## config.mk

```make
export PLATFORM = asap7
export DESIGN_NAME = countdown_bcd_flat
export DESIGN_NICKNAME = d
export VERILOG_FILES = /design/src/rtl/doomsday_pkg.sv /design/src/rtl/countdown_bcd_if.sv /design/src/rtl/bcd_digit_dec.sv /design/src/rtl/countdown_bcd.sv /design/src/flat_wrapper.sv
export SDC_FILE = /design/constraint.sdc
export NUM_CORES = 1
export LEC_CHECK = 0
export BUFFER_PORTS_ARGS = -buffer_cell BUFx2_ASAP7_75t_R
export CELL_PAD_IN_SITES_DETAIL_PLACEMENT = 1
export CELL_PAD_IN_SITES_GLOBAL_PLACEMENT = 1
export CORE_AREA = 1.2 1.2 10.7 10.9
export CORNER = TC
export CTS_CLUSTER_DIAMETER = 20
export DETAILED_ROUTE_END_ITERATION = 8
export DIE_AREA = 0 0 11.9 12.1
export PLACE_DENSITY = 0.8
export SYNTH_ARGS = -nofsm -noshare
export SYNTH_HDL_FRONTEND = slang
export SYNTH_SLANG_ARGS = --single-unit
export TNS_END_PERCENT = 5
```

## constraint.sdc

```tcl
# times in ps, capacitances in fF
create_clock -name clk -period 400 [get_ports clk]
set_input_delay 60 -clock clk [delete_from_list [all_inputs] [get_ports clk]]
set_output_delay 60 -clock clk [all_outputs]
set_load 1 [all_outputs]
```

## src/rtl/doomsday_pkg.sv

```systemverilog
// Shared definitions for the countdown timer.
//   state_t      : timer FSM states
//   bcd_t        : one 4-bit BCD digit
//   BCD_MAX_*    : largest legal value of a generic digit / the seconds-tens digit
//   sanitise_bcd : clamps each digit of an MM:SS value into its legal range
package doomsday_pkg;

  typedef enum logic [1:0] {
    IDLE    = 2'd0,
    RUN     = 2'd1,
    PAUSED  = 2'd2,
    EXPIRED = 2'd3
  } state_t;

  typedef logic [3:0] bcd_t;

  localparam bcd_t BCD_MAX_DIGIT    = 4'd9;
  localparam bcd_t BCD_MAX_SEC_TENS = 4'd5;

  function automatic bcd_t clamp_digit(input bcd_t d, input bcd_t max_val);
    return (d > max_val) ? max_val : d;
  endfunction

  // Layout: [15:12] min tens, [11:8] min ones, [7:4] sec tens, [3:0] sec ones.
  function automatic logic [15:0] sanitise_bcd(input logic [15:0] v);
    return {clamp_digit(v[15:12], BCD_MAX_DIGIT),
            clamp_digit(v[11:8],  BCD_MAX_DIGIT),
            clamp_digit(v[7:4],   BCD_MAX_SEC_TENS),
            clamp_digit(v[3:0],   BCD_MAX_DIGIT)};
  endfunction

endpackage

```

## src/rtl/countdown_bcd_if.sv

```systemverilog
// Control/status bundle of the countdown timer.
//   start, stop   : level controls (stop wins when both are high)
//   load          : one-cycle pulse, copies load_value into the count
//   load_value    : BCD MM:SS start time
//   frame_start   : vertical-blank pulse, used only by the frame-sync build
//   big_bin       : displayed BCD MM:SS
//   running       : timer is counting
//   expired       : timer reached 00:00
//   tick          : one-cycle pulse per decrement
// master = controller/display side, slave = timer.
interface countdown_bcd_if;

  logic        start;
  logic        stop;
  logic        load;
  logic [15:0] load_value;
  logic        frame_start;
  logic [15:0] big_bin;
  logic        running;
  logic        expired;
  logic        tick;

  modport master (
    output start, stop, load, load_value, frame_start,
    input  big_bin, running, expired, tick
  );

  modport slave (
    input  start, stop, load, load_value, frame_start,
    output big_bin, running, expired, tick
  );

endinterface

```

## src/rtl/bcd_digit_dec.sv

```systemverilog
// Single BCD digit decrementer, chained through borrow for multi-digit counts.
//   digit_in   : current digit
//   dec_in     : decrement request (borrow from the less significant digit)
//   wrap_value : value taken when decrementing from 0 (9, or 5 for seconds tens)
//   digit_out  : next digit
//   borrow_out : decrement request for the next more significant digit
module bcd_digit_dec
  import doomsday_pkg::*;
(
  input  bcd_t digit_in,
  input  logic dec_in,
  input  bcd_t wrap_value,
  output bcd_t digit_out,
  output logic borrow_out
);

  // NOTE: every output gets a default first so no path leaves it unassigned,
  // which is what keeps combinational blocks from inferring latches.
  always_comb begin
    digit_out  = digit_in;
    borrow_out = 1'b0;
    if (dec_in) begin
      if (digit_in == 4'd0) begin
        digit_out  = wrap_value;
        borrow_out = 1'b1;
      end else begin
        digit_out = digit_in - 4'd1;
      end
    end
  end

endmodule

```

## src/rtl/countdown_bcd.sv

```systemverilog
// Four-digit BCD MM:SS countdown timer feeding the seven-segment drawer.
//   clk : pixel clock, rising edge
//   rst : synchronous, active-high reset
//   bus : countdown_bcd_if.slave (start/stop/load/load_value/frame_start in,
//         big_bin/running/expired/tick out)
// Parameters: TICK_DIV clk cycles per second (>= 2), RESET_VALUE BCD count at reset.
// Build option: COUNTDOWN_FRAME_SYNC_EN makes big_bin a shadow register that only
// follows the count on frame_start pulses, so digits never change mid-frame.
module countdown_bcd
  import doomsday_pkg::*;
#(
  parameter int          TICK_DIV    = 25_000_000,
  parameter logic [15:0] RESET_VALUE = 16'h0500
) (
  input logic            clk,
  input logic            rst,
  countdown_bcd_if.slave bus
);

  localparam int             PW         = $clog2(TICK_DIV);
  localparam logic [PW-1:0]  PRESC_LAST = PW'(TICK_DIV - 1);

  state_t        state_q, state_d;
  logic [PW-1:0] presc_q, presc_d;
  logic [15:0]   count_q, count_d;
  logic          tick_q, tick_d;
  logic          running_q, expired_q;

  // Decrement chain: sec ones -> sec tens -> min ones -> min tens.
  logic [15:0] count_dec;
  logic        b_sec_ones, b_sec_tens, b_min_ones, b_min_tens_unused;

  bcd_digit_dec u_sec_ones (
    .digit_in(count_q[3:0]),   .dec_in(1'b1),       .wrap_value(BCD_MAX_DIGIT),
    .digit_out(count_dec[3:0]),   .borrow_out(b_sec_ones)
  );
  bcd_digit_dec u_sec_tens (
    .digit_in(count_q[7:4]),   .dec_in(b_sec_ones), .wrap_value(BCD_MAX_SEC_TENS),
    .digit_out(count_dec[7:4]),   .borrow_out(b_sec_tens)
  );
  bcd_digit_dec u_min_ones (
    .digit_in(count_q[11:8]),  .dec_in(b_sec_tens), .wrap_value(BCD_MAX_DIGIT),
    .digit_out(count_dec[11:8]),  .borrow_out(b_min_ones)
  );
  // Borrow out of min tens never occurs: 00:00 is not decremented, it expires.
  bcd_digit_dec u_min_tens (
    .digit_in(count_q[15:12]), .dec_in(b_min_ones), .wrap_value(BCD_MAX_DIGIT),
    .digit_out(count_dec[15:12]), .borrow_out(b_min_tens_unused)
  );

  // Next-state logic. Priority is load > stop > start; load is ignored in RUN.
  always_comb begin
    state_d = state_q;
    presc_d = presc_q;
    count_d = count_q;
    tick_d  = 1'b0;
    if (bus.load && state_q != RUN) begin
      state_d = IDLE;
      presc_d = '0;
      count_d = sanitise_bcd(bus.load_value);
    end else begin
      unique case (state_q)
        IDLE: begin
          if (!bus.stop && bus.start && count_q != 16'h0000) begin
            state_d = RUN;
            presc_d = '0;
          end
        end
        RUN: begin
          if (bus.stop) begin
            state_d = PAUSED;  // prescaler holds, resume finishes the same second
          end else if (presc_q == PRESC_LAST) begin
            presc_d = '0;
            tick_d  = 1'b1;
            count_d = count_dec;
            if (count_dec == 16'h0000) state_d = EXPIRED;
          end else begin
            presc_d = presc_q + 1'b1;
          end
        end
        PAUSED: begin
          if (!bus.stop && bus.start) state_d = RUN;
        end
        EXPIRED: ;
        default: state_d = IDLE;
      endcase
    end
  end

  // NOTE: sequential state uses non-blocking assignments so every register
  // samples the pre-edge values, independent of statement order.
  always_ff @(posedge clk) begin
    if (rst) begin
      state_q   <= IDLE;
      presc_q   <= '0;
      count_q   <= RESET_VALUE;
      tick_q    <= 1'b0;
      running_q <= 1'b0;
      expired_q <= 1'b0;
    end else begin
      state_q   <= state_d;
      presc_q   <= presc_d;
      count_q   <= count_d;
      tick_q    <= tick_d;
      running_q <= (state_d == RUN);
      expired_q <= (state_d == EXPIRED);
    end
  end

`ifdef COUNTDOWN_FRAME_SYNC_EN
  logic [15:0] shadow_q;

  always_ff @(posedge clk) begin
    if (rst)                  shadow_q <= RESET_VALUE;
    else if (bus.frame_start) shadow_q <= count_q;
  end

  assign bus.big_bin = shadow_q;
`else
  logic frame_start_unused;
  assign frame_start_unused = bus.frame_start;
  assign bus.big_bin        = count_q;
`endif

  assign bus.running = running_q;
  assign bus.expired = expired_q;
  assign bus.tick    = tick_q;

endmodule

```

## src/flat_wrapper.sv

```systemverilog
// flat-port wrapper written by rule: the top's interface ports become plain ports
module countdown_bcd_flat import doomsday_pkg::*;
#(
  parameter int          TICK_DIV    = 25_000_000,
  parameter logic [15:0] RESET_VALUE = 16'h0500
)
  (clk, rst, bus_start, bus_stop, bus_load, bus_load_value, bus_frame_start, bus_big_bin, bus_running, bus_expired, bus_tick);
  countdown_bcd_if bus_i ();
  input logic clk;
  input logic rst;
  input wire logic [$bits(bus_i.start)-1:0] bus_start;
  input wire logic [$bits(bus_i.stop)-1:0] bus_stop;
  input wire logic [$bits(bus_i.load)-1:0] bus_load;
  input wire logic [$bits(bus_i.load_value)-1:0] bus_load_value;
  input wire logic [$bits(bus_i.frame_start)-1:0] bus_frame_start;
  output wire logic [$bits(bus_i.big_bin)-1:0] bus_big_bin;
  output wire logic [$bits(bus_i.running)-1:0] bus_running;
  output wire logic [$bits(bus_i.expired)-1:0] bus_expired;
  output wire logic [$bits(bus_i.tick)-1:0] bus_tick;
  assign bus_i.start = bus_start;
  assign bus_i.stop = bus_stop;
  assign bus_i.load = bus_load;
  assign bus_i.load_value = bus_load_value;
  assign bus_i.frame_start = bus_frame_start;
  assign bus_big_bin = bus_i.big_bin;
  assign bus_running = bus_i.running;
  assign bus_expired = bus_i.expired;
  assign bus_tick = bus_i.tick;
  countdown_bcd #(.TICK_DIV(TICK_DIV), .RESET_VALUE(RESET_VALUE)) u_core (.clk(clk), .rst(rst), .bus(bus_i));
endmodule
```

**Yosys cells after proc, flatten, opt, wreduce, memory -nomap -nowiden**

Cells that the tools add are included.

- Bits in registers: 46
- Bits of input ports: 22
- Output and inout port bits: 19

- Add/subtract/negate cells: 5
- Magnitude comparators: 4
- Equality and inequality tests: 9
- Muxes and demuxes: 32
- Bitwise logic cells: 1
- Reductions and logical operators: 18

Operators with widths:

| kind | number |
|---|---|
| two-way mux 25 bit | 3 |
| two-way mux 16 bit | 4 |
| case mux 25 bit (2 select lines) | 1 |
| two-way mux 4 bit | 11 |
| adder 25 x 1 -> 25 bit, second input constant | 1 |
| == test 25 bit, second input constant | 1 |
| zero test 16 bit | 1 |
| zero test 4 bit | 4 |
| nonzero test 16 bit | 1 |
| subtractor 4 x 1 -> 4 bit, second input constant | 4 |
| > comparator 4 bit, second input constant | 3 |
| two-way mux 2 bit | 6 |
| two-way mux 1 bit | 6 |
| != test 2 x 1 -> 1 bit, second input constant | 3 |
| case mux 2 bit (3 select lines) | 1 |
| AND reduction 3 bit | 2 |
| nonzero test 2 bit | 3 |
| == test 2 x 1 -> 1 bit, second input constant | 2 |
| == test 2 bit, second input constant | 2 |
| > comparator 4 x 3 -> 1 bit, second input constant | 1 |
| OR reduction 4 bit | 1 |
| logical AND 1 bit | 3 |
| zero test 2 bit | 1 |
| != test 2 bit, second input constant | 1 |
| 3 further kinds | 3 |

**Longest topological paths before layout**

Gate-level depths: netlist of the first run.

- Depth after elaboration: 12
- Gate-level depth with buffers: 8
- Depth with buffers taken out: 6

**Hierarchy**

From an unflattened synthesis of the first run, not the netlist that was laid out.

- Cell total of the unflattened synthesis: 365
- Area total of the unflattened synthesis: 43.040 um2

Modules (own cells, without submodules):

| module | times used | cells each | area an instance (um2) | sequential area each (um2) |
|---|---|---|---|---|
| countdown_bcd | 1 | 281 | 35.517 | 13.414 |
| bcd_digit_dec | 4 | 21 | 1.881 | 0.000 |

**Worst setup path after synthesis of the first run**

OpenSTA, ideal clock, no wires.

- Path type: reg2reg
- Start: register u_core.presc_q[13]
- End: register u_core.count_q[12], in the netlist u_core.bus.big_bin[12]
- Library setup time: 17.7 ps
- Arrival time: 288.2 ps
- Data required time: 382.3 ps
- Path slack: 94.1 ps
- Cell stages (with the launch flop): 8
- Buffers on the path: 1
- Period minus slack after synthesis: 305.9 ps
- Cell sequence: DFFHQNx1 OR4x1 INVx1 AND5x2 OR2x2 BUFx3 OA21x2 OA21x2

- Cells in the longest elaborated chain, start to end: 3

RTL lines:

| item | line | source |
|---|---|---|
| from (decl) | countdown_bcd.sv:24 | `logic [PW-1:0] presc_q, presc_d;` |
| from (signal assigned) | countdown_bcd.sv:102 | `presc_q <= presc_d;` |
| == test 25 bit | countdown_bcd.sv:72 | `end else if (presc_q == PRESC_LAST) begin` |
| nonzero test 2 bit (no line) | n/a |  |
| AND reduction 3 bit (no line) | n/a |  |
| to (signal assigned) | countdown_bcd.sv:103 | `count_q <= count_d;` |
| to (decl) | countdown_bcd.sv:25 | `logic [15:0] count_q, count_d;` |

No other way between the ends.
A chain may end at the register's enable or synchronous reset.

**Worst setup path in the final report of the first run**

- Start: register u_core.presc_q[13]
- End: register u_core.count_q[13], in the netlist u_core.bus.big_bin[13]

Same word-level chain as after synthesis.

==> PnR_summary.wiki, run 1 <==
{| class="wikitable"
! Metric !! Value
|-
| Setup-failing EPs final || 0
|-
| Sequential fraction of the synthesis area || 0.3331
|-
| Maximum number of pins on one net before global-route repair || 22
|-
| Cell depth of the worst hold path || 2
|-
| Worst setup path class || flip-flop to flip-flop
|-
| Critical path data required time || 454 ps
|-
| Antenna cells || 0
|-
| Clock Tree Buf Depth || 2
|-
| H-tree levels || 2
|-
| Rel. slew slack || 0.5678
|-
| Crit share post-route || 0.8446
|-
| Worst-path clk slew || 44 ps
|-
| Number of global-route vias before repair || 3060
|-
| Worst-skew pair later-pin latency || between 50 and 60 ps
|-
| Post CTS Setup Buffer Count || 0
|-
| Mapped Nets || roughly 350
|-
| GPL Wtd Cong || ~0.53
|-
| Peak supply drop || about 1800 uV
|-
| Starting Density || 0.4509
|-
| DRC violations left || 0
|-
| Global-route wire length before repair || 1361 um
|-
| Critical path fanouts, max || 11
|-
| Total routing resource utilization after global routing || 0.07099
|-
| Core Rows || 35
|-
| Cell count after synthesis || approximately 330
|-
| Flops & latches, synth || 46
|-
| Endpoint arrival time on the critical path || 392 ps
|-
| Wire length reported by the detailed router || between 800 and 900 um
|-
| Area contributors post-synth || DFFHQNx1 33%, AND3x1 5.9%, AO21x1 5.9%
|-
| Area of the die || around 140 um^2
|-
| Number of top-level design ports || 41
|-
| TritonCTS clock tree || done
|-
| Master cell of the clock root buffer || BUFx2
|-
| Total of warnings raised by yosys || 1
|-
| Clock Sinks || 46
|-
| Post-synthesis instance area || between 40 and 50 um^2
|-
| Layout Nets || between 300 and 400
|-
| Share of final-layout standard cells stronger than drive strength 1 || 0.3455
|-
| Vias per inst || around 7
|-
| Most frequent cell on the critical path || OR4x1
|-
| Number of standard cells in the layout, taps in and fillers out || around 430
|-
| Total congestion overflow after global routing || 0
|-
| Hold Crit Class || primary input to flip-flop
|-
| Count of port buffers added during placement || 39
|-
| Core outline area || a little under 90 um^2
|-
| Cell taking the most area after synthesis || DFFHQNx1
|-
| Cts bufs inserted || 5
|-
| Endpoint type of the worst setup path || flip-flop
|-
| Proportion of netlist area held by the largest area contributor || 0.3331
|-
| Worst setup SP type || flip-flop
|-
| Post-synthesis to final-layout area growth || 10.32%
|-
| Total of cells resized after clock tree synthesis || 0
|-
| LEAKAGE || 37.67 nW
|-
| Clock tree skew after final layout || 6.973 ps
|-
| Total power density per cell area || 5859 mW/mm^2
|-
| Remaining antenna violation count after routing || 0
|-
| Reg-to-reg slack, setup || 62 ps
|-
| Number of different library cells in the post-synthesis netlist || 30
|-
| Floorplan die height || between 10 and 15 um
|-
| WL/cell || slightly below 2 um
|-
| MaxCap Viol Count || 0
|-
| Via total after detailed routing || between 2000 and 3000
|-
| Cell depth of the worst flop-to-flop path || 6
|-
| Cts-stage hold buffer count || 0
|-
| CP peak stage delay || 74 ps
|-
| Die width || around 12 um
|-
| Max-slew violation count || 0
|-
| Initial detailed-routing violation count || 82
|-
| Highest clock rate || ~3.0 GHz
|-
| Worst path slowest cell || DFFHQNx1
|-
| Transition time of the tightest slew-check pin || between 100 and 150 ps
|-
| Status || finished, final reports clean
|-
| Final Hold Violating Endpoints || 0
|-
| Final sum of negative setup slack || 0 ps
|-
| Post-synthesis area per instance || ~0.12 um^2
|-
| HPWL reported at the end of detailed placement || about 640 um
|-
| Placed instance count || about 420
|-
| Setup repair after global routing missed its margin || false
|-
| 1st-pass router iterations || 4
|-
| List of cells traversed by the critical path || OR4x1, INVx1, AND5x2, NOR2x2, OR4x1, OA211x2
|-
| Final critical delay including setup and external delays || between 300 and 400 ps
|}
routing by layer:
layer / GRT usage / wire, um
M2: 0.1569 / 329
M3: 0.1412 / 397
M4: 0.02606 / 63
M5: 0.02143 / 27
M6: 0 / 0
M7: 0 / 0
critical path: cells and delay by family, from the launching register on:
kind,cells,cell delay [ps]
and+or+nand+nor,4,199
DFF,1,74
AOI/OAI and AO/OA,1,36
buffers and inverters,1,23
registers in the layout, summed over array words and instances, names as in the netlist:
signal              count
u_core.presc_q         25
u_core.bus.big_bin     16
u_core.state_q          2
u_core.bus.expired      1
u_core.bus.running      1
u_core.bus.tick         1
per-stage QoR:
stage / setup slack [ps] / power, mW / hold WS, ps / cell area (um^2) / utilization
CTS: 63.17 / 0.2620 / 21.68 / 44.43 / 0.4975
finish: 62.17 / 0.2603 / 21.51 / 44.43 / 0.4975
global route: 56.45 / 0.2683 / 20.68 / 44.43 / 0.4975
detailed placement: 70.76 / 0.2045 / 68.77 / 43.87 / 0.4913
floorplan: 94.09 / 0.1928 / 63.29 / 40.27 / -
global placement: 72.48 / 0.2041 / 65.34 / 43.87 / 0.4913
cell usage in the layout (no fill, tap or decap):
| cell | n |
|---|---|
| AND2x2 | 23 |
| NOR2x1 | 10 |
| NAND2x1 | 9 |
| AOI21x1 | 5 |
| DFFHQNx1 | 46 |
| NOR2x2 | 1 |
| OA21x2 | 14 |
| XNOR2x2 | 5 |
| OR2x2 | 10 |
| AO21x1 | 27 |
| INVx1 | 32 |
| OA211x2 | 15 |
| BUFx4f | 1 |
| XOR2x2 | 5 |
| AND5x1 | 3 |
| BUFx3 | 2 |
| AOI211x1 | 6 |
| AND3x1 | 27 |
| AO211x2 | 1 |
| NOR3x1 | 1 |
| BUFx2 | 44 |
| AO32x1 | 2 |
| AOI221x1 | 1 |
| OR4x1 | 11 |
| AO221x1 | 3 |
| AND4x1 | 10 |
| OR5x1 | 1 |
| AND5x2 | 1 |
| OR3x1 | 19 |
| OAI21x1 | 20 |
| INVx3 | 1 |
synthesized netlist by cell type:
cell type	instances
NAND2x1	9
OR4x1	11
XNOR2x2	5
AO221x1	3
OR3x1	19
AOI21x1	5
AND3x1	27
BUFx6f	2
OA211x2	15
OAI21x1	20
AO21x1	27
OR5x1	1
XOR2x2	5
BUFx2	10
NOR2x2	1
OR2x2	10
AOI221x1	1
AND5x2	1
DFFHQNx1	46
AND5x1	3
BUFx3	5
AND4x1	10
AOI211x1	6
AND2x2	23
OA21x2	14
INVx1	32
AO32x1	2
AO211x2	1
NOR3x1	1
NOR2x1	10
final cells by class:
class / instances / area (um^2)
Fill cell: 628 / 44.88
Multi-Input combinational cell: 230 / 24.00
Sequential cell: 46 / 13.41
Timing Repair Buffer: 41 / 3.018
Tap cell: 70 / 2.041
Inverter: 32 / 1.400
Clock buffer: 6 / 0.4811
Clock inverter: 1 / 0.07290
report_power, final:
| group | internal [mW] | switching, mW |
|---|---|---|
| clock network | 0.0185 | 0.0437 |
| logic | 0.0269 | 0.0271 |
| registers | 0.139 | 0.00469 |
| total | 0.185 | 0.0755 |
final timing paths:
kind	from	to
hold / removal	rst	u_core.bus.big_bin[11]
hold reg to reg	u_core.presc_q[1]	u_core.presc_q[1]
setup reg to reg	u_core.presc_q[13]	u_core.bus.big_bin[13]
setup / recovery	u_core.presc_q[13]	u_core.bus.big_bin[13]
logic make-up after synthesis:
| group | after synthesis | share of synthesized area |
|---|---|---|
| flops | 46 | 0.3331 |
| buf+inv | 49 | 0.07096 |
| compound gates | 94 | 0.2636 |
| simple gates | 126 | 0.2925 |
| xor+xnor | 10 | 0.03983 |
No activity file was read; power rests on OpenSTA's default activity.
==> inputs of run 2 (changes only) <==
- CORE_AREA: 1.2 1.2 10.7 10.9 -> 1.2 1.2 11.3 11.5
- DIE_AREA: 0 0 11.9 12.1 -> 0 0 12.5 12.7
- PLACE_DENSITY: 0.8 -> 0.75
- clock period: 400 -> 280 ps (I/O delays scaled with it)
==> PnR_summary.wiki, run 2 (synthesis results as in run 1) <==
{| class="wikitable"
! Metric !! Value
|-
| Worst Hold Launch || rst
|-
| Final Hold Violating Endpoints || 0 (unchanged)
|-
| Top register by number of flip-flops || u_core.presc_q
|-
| TritonCTS clock tree || done
|-
| Clock Tree Buf Depth || 2 (unchanged)
|-
| CP peak stage delay || 71 ps (-4 ps)
|-
| Highest clock rate || 3.396 GHz (+15%)
|-
| Global-route wire length before repair || 1474 um (+8.3%)
|-
| HPWL reported at the end of detailed placement || 697.1 um (+9.8%)
|-
| Remaining antenna violation count after routing || 0 (unchanged)
|-
| Layer carrying the most global-route usage || M2
|-
| Violations in the final reports || setup timing
|-
| Critical path fanouts, max || 6 (-5)
|-
| Critical path data required time || 323 ps (-132 ps)
|-
| Most common library cell in the layout ignoring fill and taps || BUFx3
|-
| Die width || 12.50 um (+5.0%)
|-
| LEAKAGE || 50.59 nW (+34%)
|-
| Post-synthesis to final-layout area growth || 26.32%
|-
| Cts bufs inserted || 5 (unchanged)
|-
| Via total after detailed routing || 3306 (+10%)
|-
| Status || complete, but fails checks
|-
| Crit share post-route || 1.052 (+0.2072)
|-
| Critical path launch point || u_core.presc_q[9]
|-
| Global-route track usage on M3 || 0.1383 (-0.002880)
|-
| Wire length reported by the detailed router || 904 um (+10%)
|-
| Worst setup path class || flip-flop to flip-flop
|-
| Total congestion overflow after global routing || 0 (unchanged)
|-
| Core outline area || 100.3 um^2 (+12%)
|-
| Final critical delay including setup and external delays || 294.5 ps (-43.34 ps)
|-
| Switching share of total power || 0.2725 (-0.01746)
|-
| Top library cells by usage in the layout, fill and taps aside || 61 x BUFx3, 46 x DFFHQNx1, 45 x BUFx2, 32 x INVx1, 26 x AND3x1
|-
| Worst-skew pair later-pin latency || 58 ps (about the same)
|-
| Peak supply drop || 3450 uV (+95%)
|-
| Share of final-layout standard cells stronger than drive strength 1 || 0.4582 (+0.1127)
|-
| Setup-failing EPs final || 21 (+21)
|-
| H-tree levels || 2 (unchanged)
|-
| List of cells traversed by the critical path || AND4x1, AND4x1, AND5x2, NOR2x2, BUFx6f, AO21x1, AOI221x1
|-
| Worst-path clk slew || 45 ps (about the same)
|-
| Starting Density || 0.4013 (-0.04961)
|-
| Clock tree skew after final layout || 6.287 ps (-0.6868 ps)
|-
| Area of the die || 158.8 um^2 (+10%)
|-
| Final worst setup slack || -14.50 ps (-76.66 ps)
|-
| GR Util M4 || 0.01915 (-0.006910)
|-
| Total routing resource utilization after global routing || 0.07065 (-0.0003403)
|-
| Endpoint type of the worst setup path || flip-flop
|-
| Antenna cells || 0 (unchanged)
|-
| Count of port buffers added during placement || 39 (unchanged)
|-
| Most frequent cell on the critical path || AND4x1
|-
| MaxCap Viol Count || 0 (unchanged)
|-
| Reg-to-Reg Start || u_core.presc_q[9]
|-
| GPL Wtd Cong || 0.5431 (+1.6%)
|-
| Maximum number of pins on one net before global-route repair || 19 (-14%)
|-
| Master cell of the clock root buffer || BUFx2
|-
| Rel. slew slack || 0.7249 (+0.1571)
|-
| Clock Sinks || 46 (unchanged)
|-
| Endpoint arrival time on the critical path || 337 ps (-55 ps)
|-
| Portion of total power attributed to sequential cells || 0.479 (-0.075)
|-
| M2 GRT Util || 0.1653 (+0.008401)
|-
| Setup repair after global routing missed its margin || true
|-
| Hold Crit Class || primary input to flip-flop
|-
| Total power density per cell area || 8283 mW/mm^2 (+41%)
|-
| Worst path slowest cell || DFFHQNx1
|-
| Post-layout util || 0.5070 (+0.009506)
|-
| Core Rows || 37 (+5.7%)
|-
| Largest register FFs || 25 (unchanged)
|-
| Internal Power || 0.3065 mW (+66%)
|-
| DRC violations left || 0 (unchanged)
|-
| Floorplan die height || 12.70 um (+5.0%)
|-
| Switching pwr || 0.1148 mW (+52%)
|-
| Transition time of the tightest slew-check pin || 88.03 ps (-50.28 ps)
|-
| WL/cell || 1.834 um (-4.6%)
|-
| Clock network power share || 0.296 (+0.057)
|-
| Final design instance area without fill || 50.87 um^2 (+15%)
|-
| Number of global-route vias before repair || 3283 (+7.3%)
|-
| 1st-pass router iterations || 4 (unchanged)
|-
| Number of top-level design ports || 41 (unchanged)
|-
| Initial detailed-routing violation count || 86 (+4.9%)
|-
| Max-slew violation count || 0 (unchanged)
|-
| Vias per inst || 6.706 (-4.6%)
|-
| Share of total power in combinational logic || 0.225 (+0.017)
|-
| Number of standard cells in the layout, taps in and fillers out || 493 (+16%)
|-
| Placed instance count || 483 (+15%)
|-
| Worst setup SP type || flip-flop
|-
| Area of placed instances || 49.37 um^2 (+13%)
|-
| Layout Nets || 440 (+16%)
|-
| Total of fill cells in the finished design || 719 (+14%)
|}
run 2: through the flow:
| step | setup TNS [ps] | total power [mW] | hold slack, ps | setup WS, ps |
|---|---|---|---|---|
| after floorplan | -291.1 | 0.2757 | 56.14 | -19.94 |
| after global placement | -172.7 | 0.3028 | 74.29 | -15.78 |
| after detailed placement | -276.9 | 0.3036 | 74.65 | -21.58 |
| after CTS | -130.6 | 0.4230 | 4.674 | -13.83 |
| after global routing | -340.5 | 0.4341 | 4.185 | -25.23 |
| final | -131.4 | 0.4214 | 5.386 | -14.50 |
run 2: repair_timing:
action                                  CTS  global route
endpoints found under the hold margin     0             0
hold buffers                              0             0
endpoints found under the setup margin   34            29
setup buffers                             1             1
gates resized for setup                   5             3
pin swaps                                 9            10
run 2: worst max-delay path, delay by kind of cell (launching register included):
kind                   cells  cell delay (ps)
flip-flops                 1               71
buffers and inverters      1               26
AND/OR/NAND/NOR            4              139
AO/OA/AOI/OAI              2               40
run 2: final timing paths:
| check | depth (start not counted) | slack (ps) | endpoint |
|---|---|---|---|
| worst max-delay path | 7 | -14 | u_core.bus.big_bin[3] |
| worst min-delay path | 2 | 5 | u_core.bus.big_bin[1] |
| worst max register to register | 7 | -14 | u_core.bus.big_bin[3] |
| worst min register to register | 3 | 76 | u_core.presc_q[1] |
run 2: layout make-up:
type | count | area, um^2 | share of cell area
clock buffer | 7 | 0.8748 | 0.01720
clock inverter | 1 | 0.07290 | 0.001433
inverter | 32 | 1.400 | 0.02752
multi-input combinational | 230 | 24.33 | 0.4784
sequential | 46 | 13.41 | 0.2637
tap | 74 | 2.158 | 0.04242
timing repair buffer | 103 | 8.617 | 0.1694
run 2: power groups by stage:
stage               logic, mW  registers [mW]  clock network, mW
floorplan              0.0622           0.214                  0
detailed placement     0.0927           0.211                  0
global route           0.0998           0.202              0.132
CTS                    0.0943           0.202              0.127
global placement       0.0919           0.211                  0
finish                 0.0948           0.202              0.125
run 2: layer usage:
layer / wire, um / part of all wire
M2: 380 / 0.42
M5: 27 / 0.030
M7: 0 / 0
M3: 434 / 0.48
M6: 0 / 0
M4: 62 / 0.069
==> inputs of run 3 (changes only) <==
- ABC_AREA: not set -> 1
- CORE_AREA: 1.2 1.2 11.3 11.5 -> 1.2 1.2 11.8 12
- DIE_AREA: 0 0 12.5 12.7 -> 0 0 13 13.2
- REMOVE_ABC_BUFFERS: not set -> 1
==> PnR_summary.wiki, run 3 <==
{| class="wikitable"
! Metric !! Value
|-
| Antenna cells || 0 (unchanged)
|-
| Total routing resource utilization after global routing || 0.07370 (+0.003050)
|-
| Cell depth of the worst hold path || 3 (+1)
|-
| CP peak stage delay || 70 ps (about the same)
|-
| Highest clock rate || 3.391 GHz (-0.14%)
|-
| Endpoint arrival time on the critical path || 353 ps (+16 ps)
|-
| Clock Tree Buf Depth || 2 (unchanged)
|-
| Count of port buffers added during placement || 39 (unchanged)
|-
| Area fraction in compound gates after synthesis || 0.2260 (-0.03757)
|-
| Rel. slew slack || 0.8258 (+0.1009)
|-
| Cell count after synthesis || 383 (+18%)
|-
| Post-layout util || 0.5229 (+0.01597)
|-
| Layout Nets || 528 (+20%)
|-
| 1st-pass router iterations || 4 (unchanged)
|-
| Share of async-settable or async-resettable flops after synthesis || 0 (unchanged)
|-
| Total power density per cell area || 8293 mW/mm^2 (+0.11%)
|-
| Sequential fraction of the synthesis area || 0.3013 (-0.03175)
|-
| Worst path slowest cell || DFFHQNx1
|-
| Post-synthesis to final-layout area growth || 30.26%
|-
| Remaining antenna violation count after routing || 0 (unchanged)
|-
| Worst hold-check slack || 16.40 ps (+11.02 ps)
|-
| H-tree levels || 2 (unchanged)
|-
| GPL Wtd Cong || 0.5468 (+0.68%)
|-
| Clock tree skew after final layout || 7.461 ps (+1.174 ps)
|-
| Worst-skew pair later-pin latency || 60 ps (+2 ps)
|-
| Peak supply drop || 3352 uV (-2.8%)
|-
| Number of different library cells in the post-synthesis netlist || 36 (+20%)
|-
| Crit share post-route || 1.053 (+0.001516)
|-
| Master cell of the clock root buffer || BUFx2
|-
| Endpoint type of the worst setup path || flip-flop
|-
| Area of the die || 171.6 um^2 (+8.1%)
|-
| Cell taking the most area after synthesis || DFFHQNx1
|-
| Placed instance count || 573 (+19%)
|-
| Max-slew violation count || 0 (unchanged)
|-
| Proportion of netlist area held by the largest area contributor || 0.3013 (-0.03175)
|-
| Critical path data required time || 338 ps (+16 ps)
|-
| Worst setup SP type || flip-flop
|-
| Post-synthesis instance area || 44.51 um^2 (+11%)
|-
| Number of global-route vias before repair || 3685 (+12%)
|-
| Most used flip-flop cell after synthesis || DFFHQNx1
|-
| Worst setup slack after placement || -22.82 ps (-1.241 ps)
|-
| Reg-to-reg slack, setup || -15 ps (about the same)
|-
| Reg-to-Reg Start || u_core.bus.big_bin[3]
|-
| List of cells traversed by the critical path || NAND2x2, NOR3x2, NAND3x2, OAI21x1, NAND2x2, BUFx3, AOI21x1, BUFx6f, OA211x2
|-
| DRC violations left || 0 (unchanged)
|-
| HPWL reported at the end of detailed placement || 817.4 um (+17%)
|-
| TritonCTS clock tree || done
|-
| Global-route wire length before repair || 1673 um (+14%)
|-
| Number of standard cells in the layout, taps in and fillers out || 585 (+19%)
|-
| Count of buffer and inverter cells on the critical path || 2 (+1)
|-
| Total of warnings raised by yosys || 1 (unchanged)
|-
| Initial detailed-routing violation count || 63 (-27%)
|-
| Area contributors post-synth || DFFHQNx1 30%, NAND2x1 8.3%, NOR2x1 8.1%
|-
| Worst setup path class || flip-flop to flip-flop
|-
| Core outline area || 110.9 um^2 (+11%)
|-
| Floorplan die height || 13.20 um (+3.9%)
|-
| Fraction of the mapped netlist area in simple logic gates || 0.3639 (+0.07136)
|-
| Flops & latches, synth || 46 (unchanged)
|-
| Clock Sinks || 46 (unchanged)
|-
| Total of fill cells in the finished design || 848 (+18%)
|-
| Final critical delay including setup and external delays || 294.9 ps (+0.4246 ps)
|-
| Most frequent cell on the critical path || NAND2x2
|-
| Maximum number of pins on one net before global-route repair || 15 (-4)
|-
| Share of final-layout standard cells stronger than drive strength 1 || 0.4122 (-0.04601)
|-
| Critical path fanouts, max || 9 (+3)
|-
| Die width || 13 um (+4.0%)
|-
| Starting Density || 0.4014 (about the same)
|-
| Vias per inst || 6.176 (-7.9%)
|-
| Wire length reported by the detailed router || 997 um (+10%)
|-
| Largest family of logic cells by synthesized area || simple AND/OR/NAND/NOR gates
|-
| Cell depth of the worst flop-to-flop path || 9 (+2)
|-
| Post-synthesis area per instance || 0.1162 um^2 (-6.2%)
|-
| LEAKAGE || 54.53 nW (+7.8%)
|-
| Hold Crit Class || primary input to flip-flop
|-
| Most common library cell in the layout ignoring fill and taps || BUFx3
|-
| Cts bufs inserted || 5 (unchanged)
|-
| Xor-xnor portion of the synthesized cell area || 0.02882 (-0.01100)
|-
| Core Rows || 39 (+5.4%)
|-
| Setup-failing EPs final || 19 (-9.5%)
|-
| Worst Hold Endpoint || u_core.bus.big_bin[12]
|-
| WL/cell || 1.704 um (-7.1%)
|-
| Setup repair after global routing missed its margin || true
|-
| Number of top-level design ports || 41 (unchanged)
|-
| Status || complete, but fails checks
|-
| Largest register FFs || 25 (unchanged)
|-
| Most common library cells after synthesis || 57 x INVx1, 46 x DFFHQNx1, 42 x NAND2x1
|-
| Worst-path clk slew || 47 ps (+2 ps)
|-
| Total congestion overflow after global routing || 0 (unchanged)
|-
| Worst Hold Launch || rst
|-
| MaxCap Viol Count || 0 (unchanged)
|-
| Kind of cell with the highest combined delay on the critical path || simple AND/OR/NAND/NOR gates
|-
| Transition time of the tightest slew-check pin || 55.76 ps (-32.27 ps)
|-
| Most common cell in the netlist || INVx1
|-
| Post-synthesis share of cell area spent on full adders, half adders and majority gates || 0 (unchanged)
|-
| Cts-stage hold buffer count || 0 (unchanged)
|-
| Top library cells by usage in the layout, fill and taps aside || 79 x BUFx3, 56 x INVx1, 46 x DFFHQNx1, 45 x BUFx2
|-
| Final worst setup slack || -14.92 ps (-0.4246 ps)
|-
| Via total after detailed routing || 3613 (+9.3%)
|-
| Violations in the final reports || setup timing
|-
| Final Hold Violating Endpoints || 0 (unchanged)
|-
| End of the worst register-to-register path || u_core.presc_q[13]
|-
| Top register by number of flip-flops || u_core.presc_q
|}
[run 3: cell families after synthesis]
family / Yosys count
xor+xnor: 8
compound gates: 95
buf+inv: 71
simple gates: 163
flops: 46
[run 3: stage by stage]
stage	instance area [um^2]	total power, mW	setup TNS [ps]
finish	57.98	0.4808	-139.8
global route	57.98	0.4978	-436.7
CTS	57.61	0.4809	-119.0
detailed placement	56.16	0.3775	-263.3
global placement	56.16	0.3751	-166.3
floorplan	43.84	0.3160	-1536
[run 3: final cells by class]
type	count	area [um^2]	area share
clock buffers	7	0.6415	0.01106
clock inverters	1	0.1021	0.001760
inverters	63	2.960	0.05104
multi-input cells	266	28.02	0.4833
flip-flops and latches	46	13.41	0.2313
well taps	78	2.274	0.03923
repair buffers	124	10.57	0.1823
[run 3: per-layer routing]
metal,GRT usage,wire (um),vias up
M6,0,0,0
M3,0.1543,510,112
M4,0.01949,54,39
M5,0.01942,32,0
M7,0,0,-
M2,0.1631,400,1972
M1,-,-,1490
[run 3: report_power, final]
part / leakage (nW) / internal, mW / switching (mW)
clock network: 0.844 / 0.0390 / 0.0675
logic: 43.5 / 0.0836 / 0.0836
registers: 10.2 / 0.202 / 0.00556
[run 3: how the worst max path moves through the flow]
stage                               start               endpoint  depth (start not counted)
global placement        u_core.presc_q[0]     u_core.presc_q[23]                         10
detailed placement      u_core.presc_q[0]     u_core.presc_q[23]                         10
global route        u_core.bus.big_bin[1]      u_core.presc_q[4]                         10
CTS                 u_core.bus.big_bin[4]     u_core.bus.running                         11
finish              u_core.bus.big_bin[3]     u_core.presc_q[13]                          9
floorplan               u_core.state_q[0]  u_core.bus.big_bin[3]                          7
[run 3: worst reg2reg max path, delay by kind of cell, from the launching register on]
kind / cells / stage delay (ps)
AOI/OAI and AO/OA: 3 / 77
buffers and inverters: 2 / 55
DFF: 1 / 70
and+or+nand+nor: 4 / 91
[run 3: timing repair]
item                       in CTS  in global routing
setup buffers                   3                  1
setup endpoints to repair      35                 39
pin swaps                       6                 12
resized for setup              11                  9
